This run uses the ASAP7 PDK with modified .lib files. The gates' delay, capacitance and power values were changed, so the results differ from those of the original ASAP7. The other PDK files (.lef, .gds, wire RC) are unchanged.

<file path="src/rtl/fifo_uart_tx.sv">
// fifo_uart_tx: pops bytes from an upstream byte FIFO and serialises each one
// as an asynchronous UART frame (start, 8 data LSB first, optional parity, stop).
// Bit timing comes from an internal clock-cycle divider.
module fifo_uart_tx #(
  parameter int unsigned CLKS_PER_BIT = 16,
  parameter int unsigned PARITY_EN    = 0,
  parameter int unsigned PARITY_ODD   = 0
) (
  input  logic       clk,
  input  logic       reset,
  input  logic       tx_en,
  input  logic       fifo_empty,
  input  logic [7:0] fifo_data,
  output logic       fifo_rd,
  output logic       tx,
  output logic       busy,
  output logic       tx_done
);

  localparam int unsigned CNT_W  = 16;
  localparam int unsigned DATA_W = 8;
  localparam int unsigned IDX_W  = 3;

  localparam logic [CNT_W-1:0] CNT_LAST = CNT_W'(CLKS_PER_BIT - 1);
  localparam logic [IDX_W-1:0] IDX_LAST = IDX_W'(DATA_W - 1);
  localparam logic             PAR_INIT = 1'(PARITY_ODD);
  localparam logic             PAR_ON   = (PARITY_EN != 0);

  typedef enum logic [2:0] {
    S_IDLE,
    S_FETCH,
    S_START,
    S_DATA,
    S_PARITY,
    S_STOP
  } state_t;

  state_t              r_state;
  logic [CNT_W-1:0]    r_cnt;
  logic [IDX_W-1:0]    r_idx;
  logic [DATA_W-1:0]   r_shift;
  logic                r_par;
  logic                r_tx;
  logic                r_busy;

  state_t              w_state_nxt;
  logic [CNT_W-1:0]    w_cnt_nxt;
  logic [IDX_W-1:0]    w_idx_nxt;
  logic [DATA_W-1:0]   w_shift_nxt;
  logic                w_par_nxt;
  logic                w_tx_nxt;
  logic                w_last;

  // State register; reset aborts any frame in progress.
  always_ff @(posedge clk or negedge reset) begin
    if (!reset) begin
      r_state <= S_IDLE;
    end else begin
      r_state <= w_state_nxt;
    end
  end

  // Next-state, datapath next values and state-decoded outputs.
  always_comb begin
    w_state_nxt = r_state;
    w_cnt_nxt   = r_cnt + CNT_W'(1);
    w_idx_nxt   = r_idx;
    w_shift_nxt = r_shift;
    w_par_nxt   = r_par;
    w_last      = (r_cnt == CNT_LAST);
    fifo_rd     = 1'b0;
    tx_done     = 1'b0;

    unique case (r_state)
      S_IDLE: begin
        w_cnt_nxt = '0;
        if (tx_en && !fifo_empty) begin
          w_state_nxt = S_FETCH;
        end
      end
      S_FETCH: begin
        fifo_rd     = 1'b1;
        w_shift_nxt = fifo_data;
        w_par_nxt   = PAR_INIT;
        w_idx_nxt   = '0;
        w_cnt_nxt   = '0;
        w_state_nxt = S_START;
      end
      S_START: begin
        if (w_last) begin
          w_cnt_nxt   = '0;
          w_state_nxt = S_DATA;
        end
      end
      S_DATA: begin
        if (w_last) begin
          w_cnt_nxt   = '0;
          w_par_nxt   = r_par ^ r_shift[0];
          w_shift_nxt = {1'b0, r_shift[DATA_W-1:1]};
          w_idx_nxt   = r_idx + IDX_W'(1);
          if (r_idx == IDX_LAST) begin
            w_state_nxt = PAR_ON ? S_PARITY : S_STOP;
          end
        end
      end
      S_PARITY: begin
        if (w_last) begin
          w_cnt_nxt   = '0;
          w_state_nxt = S_STOP;
        end
      end
      S_STOP: begin
        tx_done = w_last;
        if (w_last) begin
          w_cnt_nxt   = '0;
          w_state_nxt = S_IDLE;
        end
      end
      default: begin
        w_cnt_nxt   = '0;
        w_state_nxt = S_IDLE;
      end
    endcase

    // Line level for the state being entered, so tx lines up with the state.
    unique case (w_state_nxt)
      S_START:  w_tx_nxt = 1'b0;
      S_DATA:   w_tx_nxt = w_shift_nxt[0];
      S_PARITY: w_tx_nxt = w_par_nxt;
      default:  w_tx_nxt = 1'b1;
    endcase
  end

  // Baud counter, bit index, shift register, parity and registered line outputs.
  always_ff @(posedge clk or negedge reset) begin
    if (!reset) begin
      r_cnt   <= '0;
      r_idx   <= '0;
      r_shift <= '0;
      r_par   <= 1'b0;
      r_tx    <= 1'b1;
      r_busy  <= 1'b0;
    end else begin
      r_cnt   <= w_cnt_nxt;
      r_idx   <= w_idx_nxt;
      r_shift <= w_shift_nxt;
      r_par   <= w_par_nxt;
      r_tx    <= w_tx_nxt;
      r_busy  <= (w_state_nxt != S_IDLE);
    end
  end

  assign tx   = r_tx;
  assign busy = r_busy;

endmodule

</file>
<file path="config.mk">
export PLATFORM = asap7
export DESIGN_NAME = fifo_uart_tx
export DESIGN_NICKNAME = d
export VERILOG_FILES = /design/src/rtl/fifo_uart_tx.sv
export SDC_FILE = /design/constraint.sdc
export NUM_CORES = 1
export LEC_CHECK = 0
export ABC_AREA = 1
export BUFFER_PORTS_ARGS = -buffer_cell BUFx2_ASAP7_75t_R
export CORE_UTILIZATION = 41
export CORNER = TC
export CTS_BUF_LIST = BUFx4_ASAP7_75t_R BUFx8_ASAP7_75t_R
export CTS_CLUSTER_SIZE = 40
export DETAILED_ROUTE_END_ITERATION = 6
export GPL_TIMING_DRIVEN = 0
export HOLD_SLACK_MARGIN = 15.0
export SYNTH_ARGS = -nofsm -noshare
export SYNTH_HDL_FRONTEND = slang
export SYNTH_SLANG_ARGS = --single-unit
export TC_NLDM_LIB_FILES = /design/modified/asap7sc7p5t_AO_RVT_TT_nldm_211120.lib /design/modified/asap7sc7p5t_INVBUF_RVT_TT_nldm_220122.lib /design/modified/asap7sc7p5t_OA_RVT_TT_nldm_211120.lib /design/modified/asap7sc7p5t_SIMPLE_RVT_TT_nldm_211120.lib /design/modified/asap7sc7p5t_SEQ_RVT_TT_nldm_220123.lib
</file>
<file path="constraint.sdc">
# times in ps, capacitances in fF
create_clock -name clk -period 424 [get_ports clk]
set_clock_uncertainty 15 [all_clocks]
set_input_delay 127.2 -clock clk [delete_from_list [all_inputs] [get_ports clk]]
set_output_delay 127.2 -clock clk [all_outputs]
set_load 2 [all_outputs]
</file>
<file path="asap7_excerpts/config.mk">
# From asap7/config.mk (excerpt)
# A value set with ?= is a default, which the design's own settings replace.
export DONT_USE_CELLS          = *x1p*_ASAP7* *xp*_ASAP7*
export DONT_USE_CELLS          += SDF* ICG*
export IO_PLACER_H             ?= M4
export IO_PLACER_V             ?= M5
export PLACE_DENSITY ?= 0.60
export MIN_ROUTING_LAYER       ?= M2
export MIN_CLK_ROUTING_LAYER   ?= M4
export MAX_ROUTING_LAYER       ?= M7
</file>
<file path="asap7_excerpts/tech.lef">
# From asap7/lef/asap7_tech_1x_201209.lef (excerpt)
LAYER M1
  TYPE ROUTING ;
  DIRECTION VERTICAL ;
  PITCH 0.036 ;
  WIDTH 0.018 ;
END M1
LAYER M2
  TYPE ROUTING ;
  DIRECTION HORIZONTAL ;
  WIDTH 0.018 ;
  PITCH 0.045 0.036 ;
END M2
LAYER M3
  TYPE ROUTING ;
  DIRECTION VERTICAL ;
  PITCH 0.036 ;
  WIDTH 0.018 ;
END M3
LAYER M4
  TYPE ROUTING ;
  DIRECTION HORIZONTAL ;
  PITCH 0.048 ;
  WIDTH 0.024 ;
END M4
LAYER M5
  TYPE ROUTING ;
  DIRECTION VERTICAL ;
  PITCH 0.048 ;
  WIDTH 0.024 ;
END M5
LAYER M6
  TYPE ROUTING ;
  DIRECTION HORIZONTAL ;
  PITCH 0.064 ;
  WIDTH 0.032 ;
END M6
LAYER M7
  TYPE ROUTING ;
  DIRECTION VERTICAL ;
  PITCH 0.064 ;
  WIDTH 0.032 ;
  TYPE ROUTING ;
  DIRECTION VERTICAL ;
END M7
# From asap7/lef/asap7sc7p5t_28_R_1x_220121a.lef (excerpt)
SITE asap7sc7p5t
  CLASS CORE ;
  SIZE 0.054 BY 0.270 ;
END asap7sc7p5t
</file>
<file path="asap7_excerpts/setRC.tcl">
# From asap7/setRC.tcl (excerpt)
# Resistance in kohm and capacitance in fF, per um of wire. Final timing uses extracted values instead.
set_layer_rc -layer M2 -resistance 4.62311E-02 -capacitance 1.84542E-01
set_layer_rc -layer M3 -resistance 3.63251E-02 -capacitance 1.53955E-01
set_layer_rc -layer M4 -resistance 2.03083E-02 -capacitance 1.89434E-01
set_layer_rc -layer M5 -resistance 1.93005E-02 -capacitance 1.71593E-01
set_layer_rc -layer M6 -resistance 1.18619E-02 -capacitance 1.76146E-01
set_layer_rc -layer M7 -resistance 1.25311E-02 -capacitance 1.47030E-01
set_wire_rc -signal -resistance 3.23151E-02 -capacitance 1.73323E-01
set_wire_rc -clock -resistance 5.13971E-02 -capacitance 1.44549E-01
</file>
<file path="asap7_excerpts/modified/cells.lib">
/* modified .lib: these are not the original PDK's values */
/* Excerpt of the modified library that the flow read. It holds, for a selection of cell families,
   the type with the most instances after synthesis (run 1). Some cells of the worst setup path
   after layout (run 1) are included. Delay tables are given for some arcs of that path, cut to the
   rows and columns near its slews and loads. Further tables are examples, with their first few
   index points only. Units and nominal conditions, the same in each file, are given once.
   Everything else is left out. */
/* /design/modified/asap7sc7p5t_AO_RVT_TT_nldm_211120.lib (modified) */
library (asap7sc7p5t_AO_RVT_TT_nldm_211120) {
  delay_model : table_lookup;
  capacitive_load_unit (1,ff);
  leakage_power_unit : "1pW";
  time_unit : "1ps";
  voltage_unit : "1V";
  input_threshold_pct_fall : 50;
  input_threshold_pct_rise : 50;
  nom_voltage : 0.7;
  output_threshold_pct_fall : 50;
  output_threshold_pct_rise : 50;
  slew_lower_threshold_pct_fall : 10;
  slew_lower_threshold_pct_rise : 10;
  slew_upper_threshold_pct_fall : 90;
  slew_upper_threshold_pct_rise : 90;
  lu_table_template (delay_template_7x7_x1) {
    variable_1 : input_net_transition;
    variable_2 : total_output_net_capacitance;
  }
  cell (AOI21x1_ASAP7_75t_R) {
    area : 0.11664;
    leakage_power () {
      value : 45.7052;
    }
    pin (Y) {
      direction : output;
      function : "(!A1 * !B) + (!A2 * !B)";
      max_capacitance : 23.04;
      timing () {
        related_pin : "A1";
        timing_sense : negative_unate;
        timing_type : combinational;
        cell_rise (delay_template_7x7_x1) {
          index_1 ("5, 10, 20");
          index_2 ("0.36, 0.72");
          values ( \
            "9.53983, 11.3239", \
            "10.996, 12.7631", \
            "13.1687, 15.296" \
          );
        }
      }
    }
    pin (A1) {
      direction : input;
      capacitance : 1.02352;
    }
    pin (A2) {
      direction : input;
      capacitance : 0.886226;
    }
    pin (B) {
      direction : input;
      capacitance : 1.04362;
    }
  }
}
/* /design/modified/asap7sc7p5t_INVBUF_RVT_TT_nldm_220122.lib (modified) */
library (asap7sc7p5t_INVBUF_RVT_TT_nldm_211120) {
  lu_table_template (delay_template_7x7_x1) {
    variable_1 : input_net_transition;
    variable_2 : total_output_net_capacitance;
  }
  power_lut_template (power_template_7x7_x1) {
    variable_1 : input_transition_time;
    variable_2 : total_output_net_capacitance;
  }
  cell (BUFx2_ASAP7_75t_R) {
    area : 0.0729;
    leakage_power () {
      value : 91.4054;
    }
    pin (Y) {
      direction : output;
      function : "A";
      max_capacitance : 92.16;
    }
    pin (A) {
      direction : input;
      capacitance : 0.662506;
    }
  }
  cell (BUFx3_ASAP7_75t_R) {
    area : 0.08748;
    pin (Y) {
      direction : output;
      function : "A";
      max_capacitance : 92.16;
      timing () {
        related_pin : "A";
        timing_sense : positive_unate;
        timing_type : combinational;
        cell_rise (delay_template_7x7_x1) {
          index_1 ("20, 40");
          index_2 ("1.44, 2.88, 5.76");
          values ( \
            "24.2752, 27.097, 32.0836", \
            "30.4962, 33.4021, 38.4721" \
          );
        }
      }
    }
    pin (A) {
      direction : input;
      capacitance : 0.780692;
    }
  }
  cell (INVx1_ASAP7_75t_R) {
    area : 0.04374;
    leakage_power () {
      value : 39.3923;
    }
    pin (Y) {
      direction : output;
      function : "!A";
      max_capacitance : 46.08;
      internal_power () {
        related_pin : "A";
        rise_power (power_template_7x7_x1) {
          index_1 ("5, 10");
          index_2 ("0.72, 1.44");
          values ( \
            "0.0923978, 0.0948153", \
            "0.0883401, 0.0906209" \
          );
        }
      }
    }
    pin (A) {
      direction : input;
      capacitance : 0.675722;
    }
  }
  cell (INVx2_ASAP7_75t_R) {
    area : 0.05832;
    pin (Y) {
      direction : output;
      function : "!A";
      max_capacitance : 92.16;
      timing () {
        related_pin : "A";
        timing_sense : negative_unate;
        timing_type : combinational;
        cell_fall (delay_template_7x7_x1) {
          index_1 ("40, 80");
          index_2 ("1.44, 2.88");
          values ( \
            "15.8757, 21.7661", \
            "20.7136, 28.8617" \
          );
        }
      }
    }
    pin (A) {
      direction : input;
      capacitance : 1.30016;
    }
  }
}
/* /design/modified/asap7sc7p5t_OA_RVT_TT_nldm_211120.lib (modified) */
library (asap7sc7p5t_OA_RVT_TT_nldm_211120) {
  lu_table_template (delay_template_7x7_x1) {
    variable_1 : input_net_transition;
    variable_2 : total_output_net_capacitance;
  }
  cell (OAI21x1_ASAP7_75t_R) {
    area : 0.11664;
    leakage_power () {
      value : 68.6416;
    }
    pin (Y) {
      direction : output;
      function : "(!A1 * !A2) + (!B)";
      max_capacitance : 46.08;
      timing () {
        related_pin : "A1";
        timing_sense : negative_unate;
        timing_type : combinational;
        cell_rise (delay_template_7x7_x1) {
          index_1 ("5, 10");
          index_2 ("0.72, 1.44, 2.88");
          values ( \
            "14.5676, 18.5858, 26.5605", \
            "16.7065, 20.7651, 28.7901" \
          );
        }
      }
    }
    pin (A1) {
      direction : input;
      capacitance : 1.12352;
    }
    pin (A2) {
      direction : input;
      capacitance : 0.962022;
    }
    pin (B) {
      direction : input;
      capacitance : 1.2632;
    }
  }
}
/* /design/modified/asap7sc7p5t_SIMPLE_RVT_TT_nldm_211120.lib (modified) */
library (asap7sc7p5t_SIMPLE_RVT_TT_nldm_211120) {
  lu_table_template (delay_template_7x7_x1) {
    variable_1 : input_net_transition;
    variable_2 : total_output_net_capacitance;
  }
  power_lut_template (power_template_7x7_x1) {
    variable_1 : input_transition_time;
    variable_2 : total_output_net_capacitance;
  }
  cell (AND3x1_ASAP7_75t_R) {
    area : 0.08748;
    leakage_power () {
      value : 69.5244;
    }
    pin (Y) {
      direction : output;
      function : "(A * B * C)";
      max_capacitance : 46.08;
    }
    pin (A) {
      direction : input;
      capacitance : 0.642833;
    }
    pin (B) {
      direction : input;
      capacitance : 0.602786;
    }
    pin (C) {
      direction : input;
      capacitance : 0.601996;
    }
  }
  cell (AND4x1_ASAP7_75t_R) {
    area : 0.10206;
    pin (Y) {
      direction : output;
      function : "(A * B * C * D)";
      max_capacitance : 46.08;
      timing () {
        related_pin : "C";
        timing_sense : positive_unate;
        timing_type : combinational;
        cell_rise (delay_template_7x7_x1) {
          index_1 ("20, 40");
          index_2 ("0.72, 1.44, 2.88");
          values ( \
            "47.3199, 53.4569, 63.779", \
            "52.2662, 58.4607, 68.8357" \
          );
        }
      }
    }
    pin (A) {
      direction : input;
      capacitance : 0.648136;
    }
    pin (B) {
      direction : input;
      capacitance : 0.602248;
    }
    pin (C) {
      direction : input;
      capacitance : 0.598741;
    }
    pin (D) {
      direction : input;
      capacitance : 0.618879;
    }
  }
  cell (NAND2x1_ASAP7_75t_R) {
    area : 0.08748;
    leakage_power () {
      value : 39.2313;
    }
    pin (Y) {
      direction : output;
      function : "(!A) + (!B)";
      max_capacitance : 46.08;
      timing () {
        related_pin : "A";
        timing_sense : negative_unate;
        timing_type : combinational;
        cell_rise (delay_template_7x7_x1) {
          index_1 ("5, 10");
          index_2 ("0.72, 1.44");
          values ( \
            "11.6224, 14.9423", \
            "13.5436, 16.9725" \
          );
        }
      }
      internal_power () {
        related_pin : "B";
        rise_power (power_template_7x7_x1) {
          index_1 ("5, 10");
          index_2 ("0.72, 1.44");
          values ( \
            "0.217162, 0.225801", \
            "0.208619, 0.215387" \
          );
        }
      }
    }
    pin (A) {
      direction : input;
      capacitance : 0.901067;
    }
    pin (B) {
      direction : input;
      capacitance : 0.901201;
    }
  }
  cell (NOR2x1_ASAP7_75t_R) {
    area : 0.08748;
    leakage_power () {
      value : 36.9283;
    }
    pin (Y) {
      direction : output;
      function : "(!A * !B)";
      max_capacitance : 46.08;
    }
    pin (A) {
      direction : input;
      capacitance : 0.851156;
    }
    pin (B) {
      direction : input;
      capacitance : 0.864603;
    }
  }
  cell (NOR2x2_ASAP7_75t_R) {
    area : 0.1458;
    pin (Y) {
      direction : output;
      function : "(!A * !B)";
      max_capacitance : 92.16;
      timing () {
        related_pin : "B";
        timing_sense : negative_unate;
        timing_type : combinational;
        cell_rise (delay_template_7x7_x1) {
          index_1 ("5, 10, 20");
          index_2 ("1.44, 2.88");
          values ( \
            "11.267, 15.1884", \
            "13.3528, 17.3791", \
            "16.7781, 21.6135" \
          );
        }
      }
    }
    pin (A) {
      direction : input;
      capacitance : 1.64117;
    }
    pin (B) {
      direction : input;
      capacitance : 1.74321;
    }
  }
  cell (OR3x1_ASAP7_75t_R) {
    area : 0.08748;
    leakage_power () {
      value : 53.3447;
    }
    pin (Y) {
      direction : output;
      function : "(A) + (B) + (C)";
      max_capacitance : 46.08;
      timing () {
        related_pin : "A";
        timing_sense : positive_unate;
        timing_type : combinational;
        cell_fall (delay_template_7x7_x1) {
          index_1 ("10, 20, 40");
          index_2 ("1.44, 2.88, 5.76");
          values ( \
            "28.8622, 34.4872, 44.2738", \
            "31.5808, 37.1989, 46.9925", \
            "36.8564, 42.5352, 52.3024" \
          );
        }
      }
    }
    pin (A) {
      direction : input;
      capacitance : 0.561934;
    }
    pin (B) {
      direction : input;
      capacitance : 0.525409;
    }
    pin (C) {
      direction : input;
      capacitance : 0.525681;
    }
  }
  cell (TIEHIx1_ASAP7_75t_R) {
    area : 0.04374;
    leakage_power () {
      value : 0.341965;
    }
    pin (H) {
      direction : output;
      function : "1";
    }
  }
  cell (XNOR2x2_ASAP7_75t_R) {
    area : 0.16038;
    leakage_power () {
      value : 165.576;
    }
    pin (Y) {
      direction : output;
      function : "(A * B) + (!A * !B)";
      max_capacitance : 92.16;
      timing () {
        related_pin : "A";
        timing_sense : positive_unate;
        timing_type : combinational;
        when : "B";
        cell_rise (delay_template_7x7_x1) {
          index_1 ("5, 10, 20");
          index_2 ("1.44, 2.88, 5.76");
          values ( \
            "35.3037, 41.2617, 51.4935", \
            "37.1651, 43.1223, 53.3561", \
            "40.7894, 46.7269, 56.9227" \
          );
        }
      }
    }
    pin (A) {
      direction : input;
      capacitance : 1.05047;
    }
    pin (B) {
      direction : input;
      capacitance : 1.01558;
    }
  }
}
/* /design/modified/asap7sc7p5t_SEQ_RVT_TT_nldm_220123.lib (modified) */
library (asap7sc7p5t_SEQ_RVT_TT_nldm_220123) {
  lu_table_template (delay_template_7x7) {
    variable_1 : input_net_transition;
    variable_2 : total_output_net_capacitance;
  }
  power_lut_template (passive_power_template_7x1) {
    variable_1 : input_transition_time;
  }
  cell (DFFASRHQNx1_ASAP7_75t_R) {
    area : 0.37908;
    leakage_power () {
      value : 124.079;
    }
    pin (QN) {
      direction : output;
      function : "IQN";
      max_capacitance : 46.08;
      timing () {
        related_pin : "CLK";
        timing_sense : non_unate;
        timing_type : rising_edge;
        cell_rise (delay_template_7x7) {
          index_1 ("10, 20, 40, 80");
          index_2 ("2.88, 5.76, 11.52");
          values ( \
            "76.0727, 92.1558, 119.833", \
            "79.907, 95.9846, 123.685", \
            "86.2615, 102.344, 130.017", \
            "95.2704, 111.352, 139.046" \
          );
        }
      }
    }
    pin (CLK) {
      direction : input;
      capacitance : 0.435125;
      internal_power () {
        when : "(!D * !RESETN * !SETN * !QN)";
        rise_power (passive_power_template_7x1) {
          index_1 ("5, 10, 20");
          values ( \
            "0.304396, 0.301083, 0.29552" \
          );
        }
      }
    }
    pin (D) {
      direction : input;
      capacitance : 0.527978;
    }
    pin (RESETN) {
      direction : input;
      capacitance : 0.695403;
    }
    pin (SETN) {
      direction : input;
      capacitance : 1.01468;
    }
    ff (IQN,IQNN) {
      clear : "!SETN";
      clocked_on : "CLK";
      next_state : "!D";
      preset : "!RESETN";
    }
  }
}
</file>
(results with the modified .lib)
Use of the excerpt's cells after synthesis (run 1)
- instances and area (cell ; count ; area (um^2)):
    DFFASRHQNx1 ; 33 ; 12.510
    INVx1 ; 31 ; 1.356
    NAND2x1 ; 25 ; 2.187
    OR3x1 ; 15 ; 1.312
    NOR2x1 ; 14 ; 1.225
    NOR2x2 ; 13 ; 1.895
    AOI21x1 ; 9 ; 1.050
    AND3x1 ; 8 ; 0.700
    OAI21x1 ; 5 ; 0.583
    INVx2 ; 5 ; 0.292
    BUFx2 ; 2 ; 0.146
    XNOR2x2 ; 1 ; 0.160
    AND4x1 ; 1 ; 0.102
    TIEHIx1 ; 1 ; 0.044
    other types (14) ; 47 ; 5.001
    total ; 210 ; 28.562

Worst setup path after layout (run 1), arc by arc
Loads are pin plus wire capacitance. Wire resistance can move a delay away from a plain table lookup.
- path kind: register -> output
- clock arrival at the launching flip-flop: 65.6 ps
- arcs (cell ; timing arc ; edge in and out ; wire delay to the input (ps) ; slew at the input (ps) ; fanout ; load capacitance (fF) ; cell delay (ps) ; arrival at the output (ps)):
    DFFASRHQNx1 ; CLK -> QN ; rise -> rise ; 0.0 ; 22.7 ; 5 ; 4.28 ; 88.4 ; 154.0
    INVx2 ; A -> Y ; rise -> fall ; 0.5 ; 60.3 ; 2 ; 1.27 ; 17.5 ; 171.9
    OR3x1 ; A -> Y ; fall -> fall ; 0.1 ; 19.9 ; 1 ; 1.92 ; 33.4 ; 205.4
    NOR2x2 ; B -> Y ; fall -> rise ; 0.2 ; 19.6 ; 2 ; 1.90 ; 18.1 ; 223.7
    AND4x1 ; C -> Y ; rise -> rise ; 0.3 ; 21.4 ; 1 ; 0.80 ; 48.4 ; 272.3
    BUFx3 ; A -> Y ; rise -> rise ; 0.0 ; 23.2 ; 1 ; 2.21 ; 26.7 ; 299.0
- arrival time: 299.3 ps
- required time: 281.8 ps
- path slack: -17.5 ps

(results with the modified .lib)
==> qor.txt, run 1 <==
Cell-internal power: 105 µW
Worst setup margin: -17.5 ps
R2r startpoint: r_cnt[1]
Clk network pwr share: 44.8%
Initial DRC count: 32
Share of layout cells above drive strength 1: 31.5%
Post-synthesis adder-cell area fraction: 0%
Syn avg cell area: 0.136 µm²
Hold_sp: r_shift[2]
Outcome: finished, violations left
Leakage: 16.3 nW
Minimum clock period: 441 ps
Synth async-reset ratio: 100%
Port-buffer cells: 15
Global-route wire length before repair: 844 µm
Sw frac: 26.3%
Clk Latency, worst-skew pair: 68 ps
Die ar.: 107 µm²
Crit-path max cell delay: 88 ps
Ant diodes: 0
Slowest cell on the critical path: DFFASRHQNx1
Vias: 1,969
Critical path buffers and inverters: 2
Crit path kind: flip-flop to output port
Max Transition Viols Final: 0
Final net count: 297
DP Wirelength: 349 µm
Synth Flop Type: DFFASRHQNx1
Pwr dens: 4030 mW/mm²
Count leader, synth: DFFASRHQNx1
Root buffer cell: BUFx4
I/O pin cnt: 16
Hold depth: 1
Max Cap Violations: 0
Simple-gate area share of the yosys netlist: 34.1%
Post-Route WL: 491 µm
# rows: 30
Vias/cell: 5.69
Synth top area cells: DFFASRHQNx1 (44%), NAND2x1 (7.7%), NOR2x2 (6.6%), INVx1 (4.7%), OR3x1 (4.6%)
CP endpoint kind: output port
Mapped Area: 28.6 µm²
Hold WC Path Type: flip-flop to flip-flop
Post-synthesis instance total: 210
Area grow syn2layout: 24.2%
Worst Path Arrival: 299 ps
Main combinational cell family by area after synthesis: simple AND/OR/NAND/NOR gates
Yosys top cell area share: 43.8%
Die Y: 10.3 µm
Share of power burned in registers: 48.3%
Worst hold slack: 55.6 ps
R2R Setup Slk: 54 ps
Xor and xnor area share after synthesis: 0.562%
Final setup violation count: 1
CP max FO: 5
RSZ-0062 raised after global routing: yes
Clock tree sinks: 33
Cts bufs inserted: 5
Sw power: 37.6 µW
Failing checks: negative setup slack
Slew @ Worst Pin: 165 ps
Wirelength per Cell: 1.42 µm
Top cells by count, synth: DFFASRHQNx1 (33), INVx1 (31), NAND2x1 (25), OR3x1 (15), NOR2x1 (14)
Synthesized flop and latch total: 33
WL M2: 207 µm
Max VDD drop: 1.40 mV
TNS Setup: -17.5 ps
Final Hold Viols: 0
Critical Path RT: 282 ps
Clock Pin Slew Worst Setup and Hold Paths: 24 ps
F_max: 2.27 GHz
Period utilisation layout: 104%
First-pass DRT Iterations: 2
Register area share after synthesis: 43.8%
R2R Path End: r_cnt[11]
YS warnings: 1
CP cell instances: INVx2, OR3x1, NOR2x2, AND4x1, BUFx3
Startpoint Class: flip-flop
Largest net degree at the start of global routing: 34
Vias in the first global route: 1,889
Routability cong.: 0.513
Top delay family on crit path: simple AND/OR/NAND/NOR gates
Hold endpoint: r_shift[2]
WL M3: 248 µm
Slew margin rel.: 48.5%
CTS tree: built
WL M4: 26 µm
H-tree levels: 2
Antenna violation net count after detailed routing: 0
DRC: 0
Congestion Overflow GR: 0
Deepest clock path buffer count: 2
Reg2Reg Depth: 9
Core area: 67.4 µm²
Initial core utilization: 42.4%
Cts hold-fix bufs: 0
Post-synthesis compound-gate area fraction: 14.1%
Library cells used by synthesis: 28
Chip Width: 10.3 µm
Gr usage total: 5.98%
Comb power frac: 6.9%
Cell accounting for the most synthesized area: DFFASRHQNx1
==> worst max-delay path by stage <==
stage / startpoint / to / depth (start not counted)
after floorplan: r_cnt[5] / tx_done / 4
after global placement: r_cnt[5] / tx_done / 5
after detailed placement: r_cnt[5] / tx_done / 5
after CTS: r_cnt[10] / tx_done / 5
after global routing: r_cnt[10] / tx_done / 5
final: r_cnt[10] / tx_done / 5
==> worst register-to-register path: stages, from the launching register on <==
cell	delay [ps]
DFFASRHQNx1	83
NOR2x2	31
NAND2x2	22
BUFx3	30
OR2x2	24
NOR2x2	27
NOR2x2	45
INVx3	22
AO21x2	36
NOR2x2	13
==> layout make-up <==
class                           count  area (µm²)
Multi-Input combinational cell    134        14.0
Buffer                              2       0.146
Tie cell                           33        1.44
Fill cell                         384        31.9
Clock buffer                        6       0.612
Sequential cell                    33        12.5
Inverter                           40        1.97
Timing Repair Buffer               36        2.95
Clock inverter                      2       0.117
Tap cell                           60        1.75
==> flip-flops by register name (all words and copies together) (netlist names) <==
register	cells
r_par	1
busy	1
r_state	3
r_shift	8
r_cnt	16
r_idx	3
tx	1
==> placed cells by master (no fill, tap or decap) <==
cell type	synthesis	routed
INVx2	5	9
NAND2x2	4	4
BUFx3	0	22
AO32x1	6	6
OR5x1	1	1
OA21x2	3	3
BUFx4	0	6
AOI22x1	1	1
TIEHIx1	1	33
INVx1	31	29
OR4x1	5	5
NAND2x1	25	25
OR4x2	3	3
NOR2x2	13	14
AND4x1	1	1
AO21x1	9	9
OR3x1	15	15
DFFASRHQNx1	33	33
INVx3	4	4
AND2x2	2	2
NAND3x1	2	2
AOI21x1	9	9
NOR2x1	14	13
OAI21x1	5	5
AND3x1	8	8
AO221x1	1	1
BUFx2	2	16
AO21x2	3	3
XNOR2x2	1	1
OR2x2	3	3
==> power groups by stage <==
stage	Clock (mW)	Combinational [mW]	Sequential, mW
detailed placement	0	0.00978	0.0712
global placement	0	0.00975	0.0711
finish	0.0640	0.00980	0.0690
CTS	0.0651	0.00983	0.0690
global route	0.0675	0.0105	0.0691
floorplan	0	0.00551	0.0710
==> cells by family after synthesis <==
family                 Yosys count
AO/OA/AOI/OAI                   37
other                            1
flip-flops                      33
AND/OR/NAND/NOR                 96
XOR/XNOR                         1
buffers and inverters           42
==> through the flow <==
step	setup slack (ps)	cell area (µm²)	power [mW]	util, %	instances
after floorplan	57.2	30.0	0.0765	-	242
after detailed placement	27.3	32.8	0.0809	48.7	317
after global routing	-26.0	35.5	0.147	52.7	346
after global placement	25.0	32.8	0.0809	48.7	317
after CTS	-17.7	35.5	0.144	52.7	346
final	-17.5	35.5	0.143	52.7	346
==> metal layers <==
layer  up-vias  part of all wire (%)  global-route usage, %
M1         801                     -                      -
M2        1093                    42                   14.1
M3          69                    51                   11.9
M4           6                   5.3                   1.49
M5           0                   1.4                   1.70
M6           0                     0                      0
M7           -                     0                      0
==> timing repair <==
item	in CTS	in global routing
endpoints found under the setup margin	2	1
pin swaps	5	0
gates resized for setup	4	0
setup buffers	21	0
cloned	0	0
endpoints found under the hold margin	0	0
No activity file was read; power rests on OpenSTA's default activity.
==> run 2: changes to the inputs <==
--- a/config.mk
+++ b/config.mk
@@ -14,6 +14,7 @@
 export DETAILED_ROUTE_END_ITERATION = 6
 export GPL_TIMING_DRIVEN = 0
 export HOLD_SLACK_MARGIN = 15.0
+export REMOVE_ABC_BUFFERS = 1
 export SYNTH_ARGS = -nofsm -noshare
 export SYNTH_HDL_FRONTEND = slang
 export SYNTH_SLANG_ARGS = --single-unit
(results with the modified .lib)
==> run 2 against run 1 <==
Compared with the run above: the flow still finishes with violations (negative setup slack); die area stayed put; hold slack worse by 1.2 ps; non-clock buffer count is 4 higher; register-to-register slack worse by 4 ps; first-iteration DRC count is 25% higher; clock power is 3% lower; critical path depth stayed put; cell count is 1.2% higher; critical path type unchanged.
==> qor.txt, run 2 (synthesis gave the netlist of run 1 again) <==
Commonest non-fill, non-tap cells in the layout: DFFASRHQNx1 (33), TIEHIx1 (33), INVx1 (29)
DP Wirelength: 353 µm (+1.1%)
WL M3: 255 µm (+2.8%)
Final Hold Viols: 0 (unchanged)
WL M2: 207 µm (unchanged)
CP max FO: 3 (-2)
Slew margin rel.: 46.9% (-1.6 points)
Worst hold slack: 54.5 ps (-1.16 ps)
Hold WC Path Type: flip-flop to flip-flop
Minimum clock period: 443 ps (+1.79 ps)
First-pass DRT Iterations: 3 (+1)
Post-Route WL: 504 µm (+2.6%)
Number of flip-flops in the largest register: 16 (unchanged)
Vias/cell: 5.76 (+1.3%)
Area after DPL: 32.7 µm² (-0.44%)
Initial DRC count: 40 (+25%)
Hold_sp: r_shift[2]
R2R Setup Slk: 50 ps (-4 ps)
Cts bufs inserted: 5 (unchanged)
Pre-CTS setup slack: 27.0 ps (-0.369 ps)
Top flop regs: r_cnt (16), r_shift (8)
Gr usage total: 6.02% (+0.042 points)
Congestion Overflow GR: 0 (unchanged)
I/O pin cnt: 16 (unchanged)
Total chip power: 141 µW (-1.4%)
Max Transition Viols Final: 0 (unchanged)
Port-buffer cells: 15 (unchanged)
Critical Path RT: 282 ps (about the same)
Reg2Reg Depth: 9 (unchanged)
Final Cell Area: 35.8 µm² (+1.0%)
WL M4: 32 µm (+23%)
F_max: 2.26 GHz (-0.40%)
Share of layout cells above drive strength 1: 32.4% (+0.95 points)
R2r startpoint: r_cnt[1]
Hold endpoint: r_shift[2]
Leakage: 17.0 nW (+4.0%)
Hold depth: 1 (unchanged)
Routability cong.: 0.519 (+1.1%)
Finished Layout Cells: 350 (+1.2%)
Final setup violation count: 1 (unchanged)
Largest net degree at the start of global routing: 34 (unchanged)
Initial core utilization: 42.4% (unchanged)
# rows: 30 (unchanged)
Max VDD drop: 1.52 mV (+8.4%)
Root buffer cell: BUFx4
Placed Cells incl. Taps: 315 (-0.63%)
Startpoint Class: flip-flop
Ant diodes: 0 (unchanged)
Outcome: finished, violations left
CP endpoint kind: output port
H-tree levels: 2 (unchanged)
Crit path kind: flip-flop to output port
Final core occ: 53.2% (+0.54 points)
Failing checks: negative setup slack
Worst setup startpoint: r_cnt[8]
Chip Width: 10.3 µm (unchanged)
Vias in the first global route: 1,824 (-3.4%)
Clock tree sinks: 33 (unchanged)
DRC: 0 (unchanged)
TNS Setup: -19.2 ps (-1.79 ps)
Worst setup margin: -19.2 ps (-1.79 ps)
Clock Pin Slew Worst Setup and Hold Paths: 26 ps (+2 ps)
Vias: 2,017 (+2.4%)
Die Y: 10.3 µm (unchanged)
Deepest clock path buffer count: 2 (unchanged)
Period utilisation layout: 105% (+0.42 points)
R2R Path End: r_cnt[11]
Clk Latency, worst-skew pair: 67 ps (about the same)
Area grow syn2layout: 25.5%
Slew @ Worst Pin: 170 ps (+5.03 ps)
CTS tree: built
Pwr dens: 3930 mW/mm² (-2.4%)
Die ar.: 107 µm² (unchanged)
Core area: 67.4 µm² (unchanged)
RSZ-0062 raised after global routing: yes
Wirelength per Cell: 1.44 µm (+1.5%)
Worst Path Arrival: 301 ps (+2 ps)
Final net count: 301 (+1.3%)
Top reg by flops: r_cnt
Global-route wire length before repair: 843 µm (-0.12%)
Antenna violation net count after detailed routing: 0 (unchanged)
Max Cap Violations: 0 (unchanged)
run 2: how the worst max path moves through the flow:
stage | endpoint | slack, ps | depth (start not counted)
after global routing | tx_done | -28 | 5
after floorplan | tx_done | 57 | 4
after detailed placement | tx_done | 27 | 5
after CTS | tx_done | -23 | 5
after global placement | tx_done | 26 | 5
final | tx_done | -19 | 5
run 2: critical path, cell delays in order, from the launching register on:
cell and delay, ps:
DFFASRHQNx1 77, INVx2 18, OR4x2 47, NOR2x2 19, AND4x1 46, BUFx3 27
run 2: power breakdown:
| group | internal [mW] | leakage [nW] | switching [mW] |
|---|---|---|---|
| combinational | 0.00389 | 14.2 | 0.00593 |
| sequential | 0.0681 | 2.25 | 0.000841 |
| clock | 0.0290 | 0.557 | 0.0331 |
| total | 0.101 | 17.0 | 0.0398 |
run 2: area by class of cell:
cell class                 count  area, µm²
inverter                      40       1.97
fill                         364       31.5
timing repair buffer          42       3.47
multi-input combinational    134       14.0
tap                           60       1.75
clock inverter                 3      0.204
sequential                    33       12.5
tie                           33       1.44
clock buffer                   5      0.510
run 2: layer usage:
metal / vias to the layer above / track usage [%] / share of wire, %
M1: 809 / - / -
M2: 1120 / 13.4 / 41
M3: 81 / 12.5 / 51
M4: 7 / 1.90 / 6.3
M5: 0 / 1.51 / 1.6
M6: 0 / 0 / 0
M7: - / 0 / 0
run 2: repair_timing:
| item | CTS | global route |
|---|---|---|
| setup buffers | 16 | 11 |
| hold buffers | 0 | 0 |
| pin swaps | 5 | 2 |
| endpoints found under the setup margin | 2 | 2 |
| resized for setup | 4 | 0 |
